==> config.mk <==
export PLATFORM = asap7
export DESIGN_NAME = rat_port_timer
export DESIGN_NICKNAME = d
export VERILOG_FILES = /design/src/rtl/rat_port_timer.sv
export SDC_FILE = /design/constraint.sdc
export NUM_CORES = 1
export LEC_CHECK = 0
export ABC_AREA = 1
export BUFFER_PORTS_ARGS = -buffer_cell BUFx2_ASAP7_75t_R
export CAP_MARGIN = 20
export CORE_MARGIN = 1.2
export CORE_UTILIZATION = 50
export CORNER = BC
export CTS_BUF_LIST = BUFx8_ASAP7_75t_R BUFx16f_ASAP7_75t_R
export DETAILED_ROUTE_END_ITERATION = 8
export GPL_TIMING_DRIVEN = 0
export PLACE_DENSITY = 0.73
export SKIP_CTS_REPAIR_TIMING = 1
export SYNTH_ARGS = -nofsm -noshare
export SYNTH_HDL_FRONTEND = slang
export SYNTH_SLANG_ARGS = --single-unit
==> constraint.sdc <==
# times in ps, capacitances in fF
create_clock -name CLK -period 540 [get_ports CLK]
set_clock_uncertainty 10 [all_clocks]
set_input_delay 54 -clock CLK [delete_from_list [all_inputs] [get_ports CLK]]
set_output_delay 54 -clock CLK [all_outputs]
set_load 1 [all_outputs]
==> src/rtl/rat_port_timer.sv <==
// RAT MCU port-mapped countdown timer with level interrupt, owning four port IDs from BASE_ID.
// Define RAT_TIMER_PRESCALE_EN to build the 12-bit prescaler and the CTRL.PSC field.
module rat_port_timer #(
    parameter logic [7:0] BASE_ID = 8'h40
) (
    input  logic       CLK,
    input  logic       RESET,
    input  logic [7:0] PORT_ID,
    input  logic [7:0] OUT_PORT,
    input  logic       IO_STRB,
    output logic [7:0] IN_PORT,
    output logic       IN_SEL,
    output logic       INTERRUPT
);

    localparam logic [1:0] OFS_CTRL   = 2'd0;
    localparam logic [1:0] OFS_RELOAD = 2'd1;
    localparam logic [1:0] OFS_COUNT  = 2'd2;
    localparam logic [1:0] OFS_STATUS = 2'd3;

    logic       r_en;
    logic       r_auto;
    logic       r_ie;
    logic [7:0] r_reload;
    logic [7:0] r_count;
    logic       r_expired;

    logic       w_sel;
    logic       w_wr;
    logic       w_wr_ctrl;
    logic       w_wr_reload;
    logic       w_wr_count;
    logic       w_wr_status;
    logic       w_tick;
    logic       w_expire;
    logic [1:0] w_psc_rd;
    logic [7:0] w_rd_data;

    // ------------------------------------------------------------------
    // Bus decode
    // ------------------------------------------------------------------
    assign w_sel       = (PORT_ID[7:2] == BASE_ID[7:2]);
    assign w_wr        = IO_STRB & w_sel;
    assign w_wr_ctrl   = w_wr & (PORT_ID[1:0] == OFS_CTRL);
    assign w_wr_reload = w_wr & (PORT_ID[1:0] == OFS_RELOAD);
    assign w_wr_count  = w_wr & (PORT_ID[1:0] == OFS_COUNT);
    assign w_wr_status = w_wr & (PORT_ID[1:0] == OFS_STATUS);

    // ------------------------------------------------------------------
    // Tick generation
    // ------------------------------------------------------------------
`ifdef RAT_TIMER_PRESCALE_EN
    logic [1:0]  r_psc;
    logic [11:0] r_presc;
    logic [11:0] w_term;
    logic        w_unused;

    assign w_unused = ^{OUT_PORT[7:6], OUT_PORT[3]};

    always_comb begin
        w_term = 12'h000;
        case (r_psc)
            2'd0:    w_term = 12'h000;
            2'd1:    w_term = 12'h00F;
            2'd2:    w_term = 12'h0FF;
            default: w_term = 12'hFFF;
        endcase
    end

    assign w_tick   = r_en & (r_presc == w_term);
    assign w_psc_rd = r_psc;

    always_ff @(posedge CLK or posedge RESET) begin
        if (RESET) begin
            r_psc <= 2'd0;
        end else if (w_wr_ctrl) begin
            r_psc <= OUT_PORT[5:4];
        end
    end

    // A CTRL write restarts the prescale interval so the first tick is a full period away.
    always_ff @(posedge CLK or posedge RESET) begin
        if (RESET) begin
            r_presc <= 12'd0;
        end else if (!r_en || w_wr_ctrl || w_tick) begin
            r_presc <= 12'd0;
        end else begin
            r_presc <= r_presc + 12'd1;
        end
    end
`else
    logic w_unused;

    assign w_unused = ^{OUT_PORT[7:3]};
    assign w_tick   = r_en;
    assign w_psc_rd = 2'b00;
`endif

    assign w_expire = w_tick & (r_count == 8'd0);

    // ------------------------------------------------------------------
    // Control register
    // ------------------------------------------------------------------
    // A CPU write to CTRL takes priority over the one-shot EN clear.
    always_ff @(posedge CLK or posedge RESET) begin
        if (RESET) begin
            r_en   <= 1'b0;
            r_auto <= 1'b0;
            r_ie   <= 1'b0;
        end else if (w_wr_ctrl) begin
            r_en   <= OUT_PORT[0];
            r_auto <= OUT_PORT[1];
            r_ie   <= OUT_PORT[2];
        end else if (w_expire && !r_auto) begin
            r_en   <= 1'b0;
        end
    end

    always_ff @(posedge CLK or posedge RESET) begin
        if (RESET) begin
            r_reload <= 8'd0;
        end else if (w_wr_reload) begin
            r_reload <= OUT_PORT;
        end
    end

    // ------------------------------------------------------------------
    // Counter
    // ------------------------------------------------------------------
    always_ff @(posedge CLK or posedge RESET) begin
        if (RESET) begin
            r_count <= 8'd0;
        end else if (w_wr_count) begin
            r_count <= OUT_PORT;
        end else if (w_tick) begin
            if (r_count != 8'd0) begin
                r_count <= r_count - 8'd1;
            end else if (r_auto) begin
                r_count <= r_reload;
            end
        end
    end

    // A new expiry outranks a simultaneous W1C so no event is dropped.
    always_ff @(posedge CLK or posedge RESET) begin
        if (RESET) begin
            r_expired <= 1'b0;
        end else if (w_expire) begin
            r_expired <= 1'b1;
        end else if (w_wr_status && OUT_PORT[0]) begin
            r_expired <= 1'b0;
        end
    end

    assign INTERRUPT = r_expired & r_ie;

    // ------------------------------------------------------------------
    // Combinational read path
    // ------------------------------------------------------------------
    always_comb begin
        w_rd_data = 8'h00;
        if (w_sel) begin
            case (PORT_ID[1:0])
                OFS_CTRL:   w_rd_data = {2'b00, w_psc_rd, 1'b0, r_ie, r_auto, r_en};
                OFS_RELOAD: w_rd_data = r_reload;
                OFS_COUNT:  w_rd_data = r_count;
                default:    w_rd_data = {6'b0, r_en, r_expired};
            endcase
        end
    end

    assign IN_PORT = w_rd_data;
    assign IN_SEL  = w_sel;

endmodule

==> asap7_excerpts/config.mk <==
# Excerpt of asap7/config.mk
# The design's config.mk overrides what is set with ?=.
export DONT_USE_CELLS          = *x1p*_ASAP7* *xp*_ASAP7*
export DONT_USE_CELLS          += SDF* ICG*
export IO_PLACER_H             ?= M4
export IO_PLACER_V             ?= M5
export PLACE_DENSITY ?= 0.60
export MIN_ROUTING_LAYER       ?= M2
export MIN_CLK_ROUTING_LAYER   ?= M4
export MAX_ROUTING_LAYER       ?= M7
==> asap7_excerpts/tech.lef <==
# Excerpt of asap7/lef/asap7_tech_1x_201209.lef
LAYER M2
  TYPE ROUTING ;
  DIRECTION HORIZONTAL ;
  WIDTH 0.018 ;
  PITCH 0.045 0.036 ;
END M2
LAYER M3
  TYPE ROUTING ;
  DIRECTION VERTICAL ;
  PITCH 0.036 ;
  WIDTH 0.018 ;
END M3
LAYER M4
  TYPE ROUTING ;
  DIRECTION HORIZONTAL ;
  PITCH 0.048 ;
  WIDTH 0.024 ;
END M4
LAYER M5
  TYPE ROUTING ;
  DIRECTION VERTICAL ;
  PITCH 0.048 ;
  WIDTH 0.024 ;
END M5
LAYER M6
  TYPE ROUTING ;
  DIRECTION HORIZONTAL ;
  PITCH 0.064 ;
  WIDTH 0.032 ;
END M6
LAYER M7
  TYPE ROUTING ;
  DIRECTION VERTICAL ;
  PITCH 0.064 ;
  WIDTH 0.032 ;
  TYPE ROUTING ;
  DIRECTION VERTICAL ;
END M7
# Excerpt of asap7/lef/asap7sc7p5t_28_R_1x_220121a.lef
SITE asap7sc7p5t
  CLASS CORE ;
  SIZE 0.054 BY 0.270 ;
END asap7sc7p5t
==> asap7_excerpts/setRC.tcl <==
# Excerpt of asap7/setRC.tcl
# kohm/um and fF/um, for estimates until the routed wires are extracted.
set_layer_rc -layer M2 -resistance 4.62311E-02 -capacitance 1.84542E-01
set_layer_rc -layer M3 -resistance 3.63251E-02 -capacitance 1.53955E-01
set_layer_rc -layer M4 -resistance 2.03083E-02 -capacitance 1.89434E-01
set_layer_rc -layer M5 -resistance 1.93005E-02 -capacitance 1.71593E-01
set_layer_rc -layer M6 -resistance 1.18619E-02 -capacitance 1.76146E-01
set_layer_rc -layer M7 -resistance 1.25311E-02 -capacitance 1.47030E-01
set_wire_rc -signal -resistance 3.23151E-02 -capacitance 1.73323E-01
set_wire_rc -clock -resistance 5.13971E-02 -capacitance 1.44549E-01
==> asap7_excerpts/cells.lib <==
/* Excerpt of the cell library that the flow read, with its values unchanged. Cells: for some kinds
   of gate, the type with the most instances after synthesis (run 1). Some cells of the worst setup
   path after synthesis (run 1) are included. Delay tables are given for some arcs of that path.
   Units and nominal conditions, the same in each file, are given once. Other cells, attributes and
   tables are omitted. */
/* asap7/lib/NLDM/asap7sc7p5t_AO_RVT_FF_nldm_211120.lib.gz */
library (asap7sc7p5t_AO_RVT_FF_nldm_211120) {
  delay_model : table_lookup;
  capacitive_load_unit (1,ff);
  leakage_power_unit : "1pW";
  time_unit : "1ps";
  voltage_unit : "1V";
  nom_temperature : 0;
  nom_voltage : 0.77;
  operating_conditions (PVT_0P77V_0C) {
    process : 1;
    temperature : 0;
    voltage : 0.77;
  }
  lu_table_template (delay_template_7x7_x1) {
    variable_1 : input_net_transition;
    variable_2 : total_output_net_capacitance;
  }
  cell (AOI21x1_ASAP7_75t_R) {
    area : 0.11664;
    pin (Y) {
      direction : output;
      function : "(!A1 * !B) + (!A2 * !B)";
      timing () {
        related_pin : "A2";
        timing_sense : negative_unate;
        timing_type : combinational;
        cell_fall (delay_template_7x7_x1) {
          index_1 ("5, 10, 20, 40, 80, 160, 320");
          index_2 ("0.36, 0.72, 1.44, 2.88, 5.76, 11.52, 23.04");
          values ( \
            "5.28739, 6.04325, 7.53782, 10.4532, 16.2292, 27.7124, 50.6482", \
            "6.09042, 6.92913, 8.51255, 11.4528, 17.2284, 28.7081, 51.6415", \
            "7.27869, 8.257, 10.0469, 13.3079, 19.2672, 30.7599, 53.7138", \
            "8.80713, 10.0276, 12.2812, 16.0728, 22.8223, 34.6304, 57.8211", \
            "10.6259, 12.1806, 15.0858, 19.9442, 28.0086, 41.7777, 65.9898", \
            "12.4408, 14.5163, 18.3379, 24.6605, 35.0639, 52.0002, 79.5006", \
            "13.6855, 16.3585, 21.3921, 29.8121, 43.5337, 65.3478, 99.3846" \
          );
        }
      }
    }
    pin (A1) {
      direction : input;
      capacitance : 1.23979;
    }
    pin (A2) {
      direction : input;
      capacitance : 1.08977;
    }
    pin (B) {
      direction : input;
      capacitance : 1.24162;
    }
  }
}
/* asap7/lib/NLDM/asap7sc7p5t_INVBUF_RVT_FF_nldm_220122.lib.gz */
library (asap7sc7p5t_INVBUF_RVT_FF_nldm_211120) {
  lu_table_template (delay_template_7x7_x1) {
    variable_1 : input_net_transition;
    variable_2 : total_output_net_capacitance;
  }
  cell (BUFx2_ASAP7_75t_R) {
    area : 0.0729;
    pin (Y) {
      direction : output;
      function : "A";
      timing () {
        related_pin : "A";
        timing_sense : positive_unate;
        timing_type : combinational;
        cell_rise (delay_template_7x7_x1) {
          index_1 ("5, 10, 20, 40, 80, 160, 320");
          index_2 ("1.44, 2.88, 5.76, 11.52, 23.04, 46.08, 92.16");
          values ( \
            "12.833, 15.1458, 19.2469, 27.0069, 42.2618, 72.6543, 133.354", \
            "14.375, 16.6819, 20.7855, 28.5441, 43.7948, 74.1835, 134.892", \
            "17.1077, 19.4002, 23.4934, 31.2509, 46.5124, 76.8973, 137.61", \
            "20.8177, 23.184, 27.2907, 35.1222, 50.3904, 80.7705, 141.482", \
            "25.6039, 28.1015, 32.3042, 40.0777, 55.4388, 85.8452, 146.558", \
            "31.6728, 34.398, 38.8072, 46.5747, 61.8341, 92.0182, 152.527", \
            "38.4882, 41.6179, 46.4592, 54.3858, 69.8277, 100.137, 160.306" \
          );
        }
      }
    }
    pin (A) {
      direction : input;
      capacitance : 0.577042;
    }
  }
  cell (INVx1_ASAP7_75t_R) {
    area : 0.04374;
    leakage_power () {
      value : 32.6162;
    }
    pin (Y) {
      direction : output;
      function : "!A";
    }
    pin (A) {
      direction : input;
      capacitance : 0.683716;
    }
  }
}
/* asap7/lib/NLDM/asap7sc7p5t_SIMPLE_RVT_FF_nldm_211120.lib.gz */
library (asap7sc7p5t_SIMPLE_RVT_FF_nldm_250407) {
  cell (NAND2x1_ASAP7_75t_R) {
    area : 0.08748;
    cell_leakage_power : 73.0228;
    leakage_power () {
      value : 73.0228;
    }
    pin (Y) {
      direction : output;
      function : "(!A) + (!B)";
    }
    pin (A) {
      direction : input;
      capacitance : 1.07898;
    }
    pin (B) {
      direction : input;
      capacitance : 1.08055;
    }
  }
}
/* asap7/lib/NLDM/asap7sc7p5t_SEQ_RVT_FF_nldm_220123.lib */
library (asap7sc7p5t_SEQ_RVT_FF_nldm_220123) {
  cell (DFFASRHQNx1_ASAP7_75t_R) {
    area : 0.37908;
    leakage_power () {
      value : 190.671;
    }
    pin (QN) {
      direction : output;
      function : "IQN";
    }
    pin (CLK) {
      direction : input;
      capacitance : 0.503152;
    }
    pin (D) {
      direction : input;
      capacitance : 0.623429;
    }
    pin (RESETN) {
      direction : input;
      capacitance : 0.802909;
    }
    pin (SETN) {
      direction : input;
      capacitance : 1.16446;
    }
    ff (IQN,IQNN) {
      clear : "!SETN";
      clocked_on : "CLK";
      next_state : "!D";
      preset : "!RESETN";
    }
  }
}
==> Word level (Yosys, flattened, before mapping) <==
Index checks and enable logic that the tools add are counted.
{ "totals": {"regBits": 20, "input_bits": 19, "wordCells": 39} }
{ "op_classes": {"addsub": 1, "eq_ne": 4, "n_mux": 10, "bitwise_logic": 7, "n_reduce_logical": 11} }
{ "ops": {"columns": ["op", "count"], "rows": [
  ["$mux W8", 5],
  ["$pmux W8 S3", 1],
  ["$logic_not A8 Y1", 1],
  ["$reduce_bool A8 Y1", 1],
  ["$sub A8 B1 Y8 const B", 1],
  ["$and A1 B1 Y1", 7],
  ["$eq A6 B5 Y1 const B", 1],
  ["$reduce_bool A2 Y1", 3],
  ["$eq A2 B2 Y1 const B", 2],
  ["$mux W1", 4],
  ["$reduce_bool A3 Y1", 1],
  ["$eq A2 B1 Y1 const B", 1],
  ["$logic_and A1 B1 Y1", 2],
  ["$logic_not A2 Y1", 1],
  ["$reduce_and A2 Y1", 1],
  ["$logic_not A1 Y1", 1]
]} }

==> Longest topological paths before layout <==
Gate-level depths: netlist (run 1).
{ "logic_depth": {"ltp_word": 6, "depth_mapped": 9} }

==> Worst setup path before layout (run 1) <==
Ideal clock, no wire load.
{ "synth_path": {"path_type": "input to output", "start": "in PORT_ID[0]", "end": "out IN_PORT[0]", "arrival_ps": 142.8, "setup_slack_ps": 333.2, "path_stages": 5, "cell_sequence": "INVx3 -> NAND2x2 -> BUFx2 -> OA22x2 -> AOI21x1"} }
{ "synth_via": {"elab_chain_cells": 3, "word_cells_on_any_way": 5} }
{ "synth_rtl": {"columns": ["item", "line", "text"], "rows": [
  ["from (decl)", "8", "input logic [7:0] PORT_ID,"],
  ["$eq A2 B2 Y1 (tied with other cells)", "163", "case (PORT_ID[1:0])"],
  ["$pmux W8 S3 *", "163", null],
  ["$mux W8 *", "162", "if (w_sel) begin"],
  ["to (decl)", "11", "output logic [7:0] IN_PORT,"]
]} }
Mark *: on every way between the ends. The rest lies on a longest branch, timed or not.

==> Worst setup path in the final report (run 1) <==
{ "layout_path": {"start": "in PORT_ID[0]", "end": "out IN_PORT[1]"} }
Same word-level chain as after synthesis.

==> The excerpt's cells in the synthesized netlist (run 1) <==
{ "synth_cells_by_type": {"columns": ["cell_type", "count", "area_um2"], "rows": [
  ["INVx1", 32, 1.400],
  ["NAND2x1", 29, 2.537],
  ["DFFASRHQNx1", 20, 7.582],
  ["AOI21x1", 10, 1.166],
  ["BUFx2", 1, 0.073],
  ["types not in the excerpt (24)", 101, 11.795],
  ["total", 193, 24.553]
]} }

==> Cell delays on the worst setup path before layout (run 1) <==
Ideal clock, no wire load.
{ "synth_path_start": {"path_type": "input to output", "input_arrival_ps": 54.0} }
{ "synth_path_arcs": {"columns": ["cell_type", "arc", "edge_in_out", "input_transition_ps", "fanout", "load_cap_fF", "arc_delay_ps"], "rows": [
  ["INVx3", "A->Y", "rise->fall", 0.0, 6, 6.46, 6.4],
  ["NAND2x2", "B->Y", "fall->rise", 11.2, 7, 9.00, 18.8],
  ["BUFx2", "A->Y", "rise->rise", 31.9, 10, 11.28, 33.2],
  ["OA22x2", "A2->Y", "rise->rise", 36.5, 1, 1.09, 23.1],
  ["AOI21x1", "A2->Y", "rise->fall", 8.4, 1, 1.00, 7.3]
]} }
{ "synth_path_end": {"arrival_ps": 142.8, "t_required_ps": 476.0, "setup_slack_ps": 333.2} }

==> results by group, run 1 <==
Timing
  • Period utilization: 0.4708
  • Max Fclk: 3.933 GHz
  • Slew headroom: 0.5879
  • RSZ-0062 raised after global routing: no
  • Number of failing hold endpoints at the final stage: 0
  • # setup viols final: 0
  • Slew Viols, Final: 0
  • Worst-margin pin slew: 131.9 ps
  • Setup_tns: 0 ps
  • Tmin final: 254.3 ps

Final layout
  • Commonest non-fill, non-tap cell in the layout: INVx1
  • Final instance area: between 20 and 30 um^2
  • Most frequent cells in the layout: 32 x INVx1, 29 x NAND2x1, 29 x BUFx2, 20 x DFFASRHQNx1, 20 x TIEHIx1
  • Layout Area Growth over Synthesis: 20.49%
  • Inserted Diodes: 0
  • Share of layout cells above drive strength 1: 0.3115
  • Final nets: 264

Drt
  • Via count: 1729
  • Total Routed Length: 474 um
  • First DRT Iteration DRCs: 36
  • DRC: 0
  • Initial DRT Pass Iterations: 3
  • DR WL/cell: 1.612 um
  • Post-route ant nets: 0
  • Vias/cell: 5.881

Floorplanning
  • Initial Utilization: 0.5263
  • Row count: 25
  • Die H: 9.407 um
  • Die W: 9.407 um
  • Die ar.: between 80 and 90 um^2
  • I/O Pins: 29
  • Core ar.: 46.66 um^2

Placement
  • Placed cell area: ~29 um^2
  • Global placer's final weighted congestion: 0.5097
  • IO Port Bufs: 28
  • Hpwl dp: 368.8 um

Worst setup path
  • Startpoint Class: primary input
  • Worst path arrival time: 190 ps
  • CP required: 476 ps
  • CP endpoint kind: primary output
  • Critical path fanouts, max: 10
  • Critical path class: primary input to primary output

Logic synthesis
  • Synth cell types: 29
  • Syn_area_per_cell: 0.1272 um^2
  • Synthesized cell area: 24.55 um^2
  • Yosys reg bits: 20
  • Synth warn: 1
  • Seq/Total Area, Yosys: 0.3088
  • Syn Inst Count: 193

Clock tree
  • TritonCTS clock tree: done
  • Clock Sinks: 20
  • Root Buffer: BUFx8
  • Longest Clk Path Bufs: 2
  • H-tree Lvls: 1
  • Worst-path clk slew: between 10 and 15 ps
  • Clk Latency, worst-skew pair: 34 ps
  • CTS Buf Count: 3

Run status
  • Status: finished, final reports clean

Power
  • Sequential share of power: 0.292
  • Sw frac: 0.3652
  • Clock share of power: 0.325
  • Leak pwr: 0.01611 uW
  • P_int: 103.4 uW
  • Combinational power share: 0.383
  • Power Density: 5506 nW/um^2
  • Psw: 59.48 uW
  • Maximum vdd drop: 0.001457 V

Min path
  • Hold Crit Class: primary input to register

Global route
  • Total global-route track usage: 0.07196
  • Overflow left after global routing: 0
  • First-pass GRT wire length: 792 um
  • Vias in the first global route: 1714
  • Pin count of the biggest net entering global routing: 21

Run
  • Max-cap violation count: 0
kinds of logic (layout without fill, tap and decap cells):
| family | count (synthesis) | count (layout) | share of synthesized area |
|---|---|---|---|
| AOI/OAI and AO/OA | 43 | 43 | 0.2031 |
| xor gates and xnor gates | 3 | 3 | 0.01960 |
| buffers and inverters | 39 | 71 | 0.08432 |
| DFF | 20 | 20 | 0.3088 |
| other | 1 | 20 | 0.001781 |
| and+or+nand+nor | 87 | 87 | 0.3824 |
power groups by stage:
stage               Clock (uW)  Combinational (uW)  Sequential, uW
floorplan                    0                53.8            47.8
global placement             0                61.8            48.4
detailed placement           0                62.2            48.4
CTS                       53.5                62.3            47.5
global route              54.7                65.6            47.8
finish                    53.0                62.4            47.5
cell usage after synthesis (all sizes together):
| library cell | number | area share |
|---|---|---|
| AND2 | 9 | 0.032 |
| AND3 | 8 | 0.029 |
| AO21 | 7 | 0.026 |
| AO22 | 2 | 0.011 |
| AO221 | 1 | 0.0059 |
| AOI21 | 10 | 0.048 |
| BUF | 4 | 0.020 |
| DFFASRHQN | 20 | 0.31 |
| INV | 35 | 0.065 |
| NAND2 | 33 | 0.13 |
| NAND3 | 4 | 0.031 |
| NOR2 | 25 | 0.11 |
| NOR3 | 8 | 0.058 |
| OA21 | 8 | 0.033 |
| OA22 | 2 | 0.012 |
| OAI21 | 8 | 0.038 |
| OAI22 | 5 | 0.030 |
| TIEHI | 1 | 0.0018 |
| XNOR2 | 1 | 0.0065 |
| XOR2 | 2 | 0.013 |
per-stage QoR:
| stage | cells | setup WS, ps | utilization | total power [uW] | hold WS (ps) |
|---|---|---|---|---|---|
| final | 294 | 285.8 | 0.6341 | 162.9 | 24.41 |
| after global routing | 294 | 281.0 | 0.6341 | 168.1 | 24.56 |
| after detailed placement | 290 | 286.3 | 0.6191 | 110.6 | 41.47 |
| after floorplan | 212 | 333.2 | - | 101.7 | 38.35 |
| after global placement | 290 | 286.8 | 0.6191 | 110.2 | 41.04 |
| after CTS | 294 | 286.3 | 0.6341 | 163.3 | 24.12 |
registers in the layout (all words and copies together) (netlist names):
signal / flops
r_count: 8
r_ie: 1
r_reload: 8
r_auto: 1
r_expired: 1
r_en: 1
area by class of cell:
cell class	instances	area, um^2
fill	283	17.07
timing repair buffer	28	2.041
tap	50	1.458
tie	20	0.8748
sequential	20	7.582
buffer	4	0.4811
multi-input combinational	133	14.86
inverter	35	1.589
clock buffer	4	0.6998
critical path, cell delays in order:
cell     delay (ps)
BUFx2            15
INVx3            11
NAND2x2          22
BUFx2            37
OA22x2           25
AOI21x1           7
BUFx2            16
worst paths after layout:
kind,to,slack [ps],cells after the start,from
setup reg to reg,r_count[2],341,7,r_count[0]
setup / recovery,IN_PORT[1],286,7,PORT_ID[0]
max in group asynchronous,r_reload[6],459,2,RESET
hold reg to reg,r_expired,43,2,r_expired
hold / removal,r_reload[1],24,2,OUT_PORT[1]
min in group asynchronous,r_count[1],40,2,RESET
per-layer routing:
| layer | part of all wire | vias to the layer above | GRT usage | wire length, um |
|---|---|---|---|---|
| M1 | - | 692 | - | - |
| M2 | 0.38 | 941 | 0.1552 | 181 |
| M3 | 0.49 | 75 | 0.1473 | 233 |
| M4 | 0.084 | 21 | 0.02130 | 40 |
| M5 | 0.040 | 0 | 0.02457 | 19 |
| M6 | 0 | 0 | 0 | 0 |
| M7 | 0 | - | 0 | 0 |
Note: power is estimated with default switching activity, not from simulation.
==> run 2: changes to the inputs <==
--- a/config.mk
+++ b/config.mk
@@ -5,7 +5,7 @@
 export SDC_FILE = /design/constraint.sdc
 export NUM_CORES = 1
 export LEC_CHECK = 0
-export ABC_AREA = 1
+export ABC_AREA = 0
 export BUFFER_PORTS_ARGS = -buffer_cell BUFx2_ASAP7_75t_R
 export CAP_MARGIN = 20
 export CORE_MARGIN = 1.2
==> constraint.sdc (replaced) <==
# times in ps, capacitances in fF
create_clock -name CLK -period 250 [get_ports CLK]
set_clock_uncertainty 10 [all_clocks]
set_input_delay 25 -clock CLK [delete_from_list [all_inputs] [get_ports CLK]]
set_output_delay 25 -clock CLK [all_outputs]
set_load 1 [all_outputs]
==> results by group, run 2 <==
Run status
  • Status: finished, final reports clean

Logic synthesis
  • Synthesized cell area: 22.60 um^2 (-8.0%)
  • Top post-synthesis cells by count: 20 x DFFASRHQNx1, 20 x INVx1, 12 x OA21x2
  • Syn_area_per_cell: 0.1378 um^2 (+8.3%)
  • Ys async rst share: 1.000 (unchanged)
  • Post-synth top area share: 0.3355 (+0.02670)
  • Seq/Total Area, Yosys: 0.3355 (+0.02670)
  • Primary FF master, synth: DFFASRHQNx1
  • Yosys reg bits: 20 (unchanged)
  • Largest cells by area after synthesis: DFFASRHQNx1 34%, OA21x2 5.4%, OAI22x1 5.2%
  • Synth warn: 1 (unchanged)
  • Syn Inst Count: 164 (-15%)
  • Synth cell types: 35 (+21%)
  • Largest area contributor in the netlist: DFFASRHQNx1

Worst setup path
  • CP startpoint: r_en
  • Startpoint Class: register
  • Critical path fanouts, max: 10 (unchanged)
  • R2R Path End: r_count[5]
  • CP endpoint kind: primary output
  • R2r startpoint: r_count[2]
  • Worst path arrival time: 181 ps (-9 ps)
  • CP required: 215 ps (-261 ps)
  • R2R cell count: 5 (-2)
  • Reg2Reg Setup Slack: 58 ps (-283 ps)
  • Critical path class: register to primary output
  • WP depth: 5 (-2)
  • Crit path to: IN_PORT[0]
  • Worst path slowest cell: DFFASRHQNx1
  • CP Cell Sequence: BUFx4f > INVx1 > OA211x2 > OA21x2 > BUFx2
  • Worst Path Buf+Inv: 3 (-1)
  • Worst stage delay on the critical path: 47 ps (+11 ps)
  • Cell family with most CP delay: buffers and inverters

Drt
  • Via count: 1788 (+3.4%)
  • Initial DRT Pass Iterations: 4 (+1)
  • Total Routed Length: 509 um (+7.4%)
  • DRC: 0 (unchanged)
  • Vias/cell: 6.672 (+13%)
  • DR WL/cell: 1.899 um (+18%)
  • Post-route ant nets: 0 (unchanged)
  • First DRT Iteration DRCs: 4 (-89%)

Timing
  • # setup viols final: 0 (unchanged)
  • Hold WS: 5.136 ps (-19.27 ps)
  • Period utilization: 0.8631
  • Setup_tns: 0 ps (unchanged)
  • Slew Viols, Final: 0 (unchanged)
  • Slew headroom: 0.5961 (+0.008204)
  • Max Fclk: 4.635 GHz
  • Number of failing hold endpoints at the final stage: 0 (unchanged)
  • Tmin final: 215.8 ps
  • RSZ-0062 raised after global routing: no
  • Worst-margin pin slew: 129.2 ps (-2.625 ps)

Floorplanning
  • Die W: 9.122 um (-3.0%)
  • Die ar.: 83.21 um^2 (-6.0%)
  • Row count: 24 (-4.0%)
  • I/O Pins: 29 (unchanged)
  • Die H: 9.122 um (-3.0%)
  • Initial Utilization: 0.5251 (-0.001186)
  • Core ar.: 43.04 um^2 (-7.7%)

Power
  • Power Density: 21770 nW/um^2 (+300%)
  • Maximum vdd drop: 0.004050 V (+180%)
  • Leak pwr: 0.01501 uW (-6.9%)

Clock tree
  • Root Buffer: BUFx8
  • H-tree Lvls: 1 (unchanged)
  • Longest Clk Path Bufs: 2 (unchanged)
  • Worst-path clk slew: 12 ps (about the same)
  • CTS Buf Count: 3 (unchanged)
  • TritonCTS clock tree: done
  • Clk Latency, worst-skew pair: 34 ps (about the same)
  • Clock Sinks: 20 (unchanged)

Final layout
  • Commonest non-fill, non-tap cell in the layout: BUFx2
  • Final nets: 240 (-9.1%)
  • Layout Area Growth over Synthesis: 23.61%
  • Most frequent cells in the layout: 36 x BUFx2, 20 x INVx1, 20 x DFFASRHQNx1, 20 x TIEHIx1, 12 x OA21x2
  • Share of layout cells above drive strength 1: 0.4091 (+0.09762)
  • Inserted Diodes: 0 (unchanged)
  • Largest regs: r_count (8), r_reload (8)

Global route
  • Pin count of the biggest net entering global routing: 21 (unchanged)
  • Total global-route track usage: 0.07500 (+0.003032)
  • Overflow left after global routing: 0 (unchanged)
  • First-pass GRT wire length: 831 um (+4.9%)
  • Vias in the first global route: 1760 (+2.7%)

Placement
  • IO Port Bufs: 26 (-7.1%)
  • Global placer's final weighted congestion: 0.4962 (-2.6%)
  • Hpwl dp: 382.1 um (+3.6%)

Run
  • Max-cap violation count: 0 (unchanged)

Min path
  • Hold Crit Class: primary input to register
run 2: cell types whose count changed after synthesis, sizes merged, moves of 3 or more:
cell and delta:
BUF +8, AO32 +4, OA211 +6, OR4 +4
AOI21 -4, OAI21 -6, INV -15, NOR2 -19
AND4 +7, NOR3 -8, OA21 +4, OR3 +3
NAND2 -23, OAI22 +3
run 2: worst min-delay path by stage:
| stage | endpoint | slack (ps) | cells after the start | start |
|---|---|---|---|---|
| 6_report | r_count[3] | 5 | 4 | OUT_PORT[3] |
| 5_1_grt | r_count[3] | 7 | 4 | OUT_PORT[3] |
| 3_5_place_dp | r_count[3] | 30 | 3 | OUT_PORT[3] |
| 2_1_floorplan | r_count[0] | 15 | 2 | OUT_PORT[0] |
| 3_3_place_gp | r_count[3] | 30 | 3 | OUT_PORT[3] |
| 4_1_cts | r_count[3] | -7 | 3 | OUT_PORT[3] |
run 2: kinds of logic after synthesis:
kind of cell / Yosys count / share of synthesized area
other: 1 / 0.001935
AND/OR/NAND/NOR: 51 / 0.2355
AO/OA/AOI/OAI: 57 / 0.3071
XOR/XNOR: 3 / 0.02129
flip-flops: 20 / 0.3355
buffers and inverters: 32 / 0.09871
run 2: metal layers:
layer | routed length, um | up-vias | track usage
M1 | - | 680 | -
M5 | 8 | 0 | 0.01484
M3 | 260 | 94 | 0.1606
M6 | 0 | 0 | 0
M2 | 196 | 1000 | 0.1662
M7 | 0 | - | 0
M4 | 44 | 14 | 0.01855
run 2: tightest hold or removal path: stages:
cell and delay, ps:
BUFx2 10, BUFx2 13, INVx1 6, OAI22x1 6
run 2: cell type report:
type	instances	area [um^2]
multi-input combinational	111	12.74
timing repair buffer	33	2.406
inverter	20	0.8748
sequential	20	7.582
buffer	12	1.356
clock buffer	4	0.6998
fill	255	15.10
tap	48	1.400
tie	20	0.8748
run 2: per-stage QoR:
step / utilization / total power, uW / worst slack, ps / cell area [um^2] / std cells
finish: 0.6491 / 608.1 / 34.24 / 27.94 / 268
global route: 0.6491 / 629.4 / 30.83 / 27.94 / 268
CTS: 0.6372 / 606.8 / 35.68 / 27.43 / 261
detailed placement: 0.6209 / 495.0 / 60.67 / 26.73 / 257
global placement: 0.6209 / 490.1 / 62.20 / 26.73 / 257
floorplan: - / 460.0 / 69.38 / 23.43 / 183
run 2: report_power, final:
part	total, uW	leakage, uW	switching [uW]	internal, uW
clock network	112	0.000609	39.4	72.3
logic	306	0.0121	145	161
registers	190	0.00233	36.8	154
total	608	0.0150	221	387
==> run 3: changes to the inputs <==
--- a/config.mk
+++ b/config.mk
@@ -8,13 +8,16 @@
 export ABC_AREA = 0
 export BUFFER_PORTS_ARGS = -buffer_cell BUFx2_ASAP7_75t_R
 export CAP_MARGIN = 20
+export CELL_PAD_IN_SITES_DETAIL_PLACEMENT = 0
+export CELL_PAD_IN_SITES_GLOBAL_PLACEMENT = 1
+export CORE_ASPECT_RATIO = 1.1
 export CORE_MARGIN = 1.2
-export CORE_UTILIZATION = 50
+export CORE_UTILIZATION = 45
 export CORNER = BC
 export CTS_BUF_LIST = BUFx8_ASAP7_75t_R BUFx16f_ASAP7_75t_R
 export DETAILED_ROUTE_END_ITERATION = 8
 export GPL_TIMING_DRIVEN = 0
-export PLACE_DENSITY = 0.73
+export PLACE_DENSITY = 0.81
 export SKIP_CTS_REPAIR_TIMING = 1
 export SYNTH_ARGS = -nofsm -noshare
 export SYNTH_HDL_FRONTEND = slang
==> results by group, run 3 (synthesis gave the netlist of run 2 again) <==
Timing
  • Slew headroom: 0.5885 (-0.007580)
  • Slew Viols, Final: 0 (unchanged)
  • Number of failing hold endpoints at the final stage: 0 (unchanged)
  • # setup viols final: 0 (unchanged)
  • Hold WS: 4.462 ps (-0.6739 ps)
  • Tmin final: 214.9 ps (-0.8249 ps)
  • Worst-margin pin slew: 131.7 ps (+2.426 ps)
  • RSZ-0062 raised after global routing: no
  • Max Fclk: 4.652 GHz (+0.38%)
  • Period utilization: 0.8598 (-0.003300)
  • Setup_tns: 0 ps (unchanged)

Worst setup path
  • Cell family with most CP delay: buffers and inverters
  • Worst Path Buf+Inv: 3 (unchanged)
  • Worst stage delay on the critical path: 47 ps (about the same)
  • Worst path slowest cell: DFFASRHQNx1
  • Startpoint Class: register
  • CP required: 215 ps (about the same)
  • Worst path arrival time: 180 ps (about the same)
  • R2R cell count: 5 (unchanged)
  • CP endpoint kind: primary output
  • CP Cell Sequence: BUFx4f > INVx1 > OA211x2 > OA21x2 > BUFx2
  • Critical path class: register to primary output
  • WP depth: 5 (unchanged)
  • Critical path fanouts, max: 10 (unchanged)

Floorplanning
  • I/O Pins: 29 (unchanged)
  • Initial Utilization: 0.4808 (-0.04430)
  • Die ar.: 90.02 um^2 (+8.2%)
  • Die W: 9.156 um (+0.37%)
  • Die H: 9.832 um (+7.8%)
  • Core ar.: 47.01 um^2 (+9.2%)
  • Row count: 26 (+8.3%)

Final layout
  • Share of layout cells above drive strength 1: 0.4091 (unchanged)
  • Most frequent cells in the layout: 36 x BUFx2, 20 x INVx1, 20 x DFFASRHQNx1, 20 x TIEHIx1, 12 x OA21x2
  • Largest regs: r_count (8), r_reload (8)
  • Filler Cell Count: 279 (+9.4%)
  • Commonest non-fill, non-tap cell in the layout: BUFx2
  • Finished Core Util: 0.5946 (-0.05445)
  • Final instance area: 27.95 um^2 (about the same)
  • Final nets: 240 (unchanged)
  • Inserted Diodes: 0 (unchanged)
  • Layout Area Growth over Synthesis: 23.68% (about the same)

Clock tree
  • Root Buffer: BUFx8
  • Longest Clk Path Bufs: 2 (unchanged)
  • Worst-path clk slew: 13 ps (about the same)
  • TritonCTS clock tree: done
  • Clk Latency, worst-skew pair: 35 ps (about the same)
  • CTS Buf Count: 3 (unchanged)
  • Clock Sinks: 20 (unchanged)
  • H-tree Lvls: 1 (unchanged)

Global route
  • Busiest layer in global routing: M2
  • GR M4 Demand/Resource: 0.01810 (-0.0004522)
  • Overflow left after global routing: 0 (unchanged)
  • Total global-route track usage: 0.07242 (-0.002576)
  • M2 Resource Use GR: 0.1726 (+0.006384)
  • Vias in the first global route: 1716 (-2.5%)
  • First-pass GRT wire length: 851 um (+2.4%)
  • Pin count of the biggest net entering global routing: 21 (unchanged)
  • Grt M3 use: 0.1437 (-0.01693)

Drt
  • DR WL/cell: 1.923 um (+1.2%)
  • Via count: 1763 (-1.4%)
  • Initial DRT Pass Iterations: 3 (-1)
  • Vias/cell: 6.482 (-2.8%)
  • Total Routed Length: 523 um (+2.8%)
  • Post-route ant nets: 0 (unchanged)
  • DRC: 0 (unchanged)
  • First DRT Iteration DRCs: 21 (+17)

Power
  • Leak pwr: 0.01490 uW (-0.69%)
  • Maximum vdd drop: 0.004470 V (+10%)
  • Power Density: 21360 nW/um^2 (-1.9%)

Placement
  • Global placer's final weighted congestion: 0.4931 (-0.62%)
  • IO Port Bufs: 26 (unchanged)
  • Placed cell area: 26.84 um^2 (+0.44%)
  • Hpwl dp: 392 um (+2.6%)

Run status
  • Status: finished, final reports clean

Run
  • Max-cap violation count: 0 (unchanged)

Min path
  • Hold Crit Class: primary input to register
  • Hold path depth: 4 (unchanged)
run 3: path summary, 6_finish.rpt:
| check | from | to | slack, ps |
|---|---|---|---|
| setup / recovery | r_en | IN_PORT[0] | 35 |
| hold / removal | OUT_PORT[3] | r_count[3] | 4 |
| setup reg to reg | r_count[2] | r_count[5] | 60 |
| hold reg to reg | r_expired | r_expired | 35 |
| max in group asynchronous | RESET | r_count[5] | 198 |
| min in group asynchronous | RESET | r_reload[6] | 11 |
run 3: through the flow:
stage	total power, uW	instances	worst slack [ps]
global placement	492.2	261	62.80
detailed placement	494.7	261	62.45
global route	616.0	272	30.15
finish	597.1	272	35.06
floorplan	460.0	183	69.38
CTS	594.9	265	36.02
run 3: layer usage:
metal	part of all wire	routed length, um
M2	0.40	209
M3	0.49	256
M4	0.094	49
M5	0.015	8
M6	0	0
M7	0	0
run 3: worst min-delay path: cells and delay by family:
kind,cells,cell delay [ps]
buf+inv,3,29
compound gates,1,6
run 3: layout make-up:
type	count	area, um^2	share of cell area
sequential	20	7.582	0.2713
clock inverter	1	0.07290	0.002608
tap	52	1.516	0.05425
buffer	12	1.356	0.04851
inverter	20	0.8748	0.03130
tie	20	0.8748	0.03130
timing repair buffer	33	2.406	0.08607
multi-input combinational	111	12.74	0.4559
clock buffer	3	0.5249	0.01878
run 3: report_power, final:
group | internal [uW] | total [uW] | switching, uW
Clock | 56.6 | 101 | 44.5
Combinational | 161 | 307 | 145
Sequential | 153 | 189 | 35.9
Total | 371 | 597 | 226
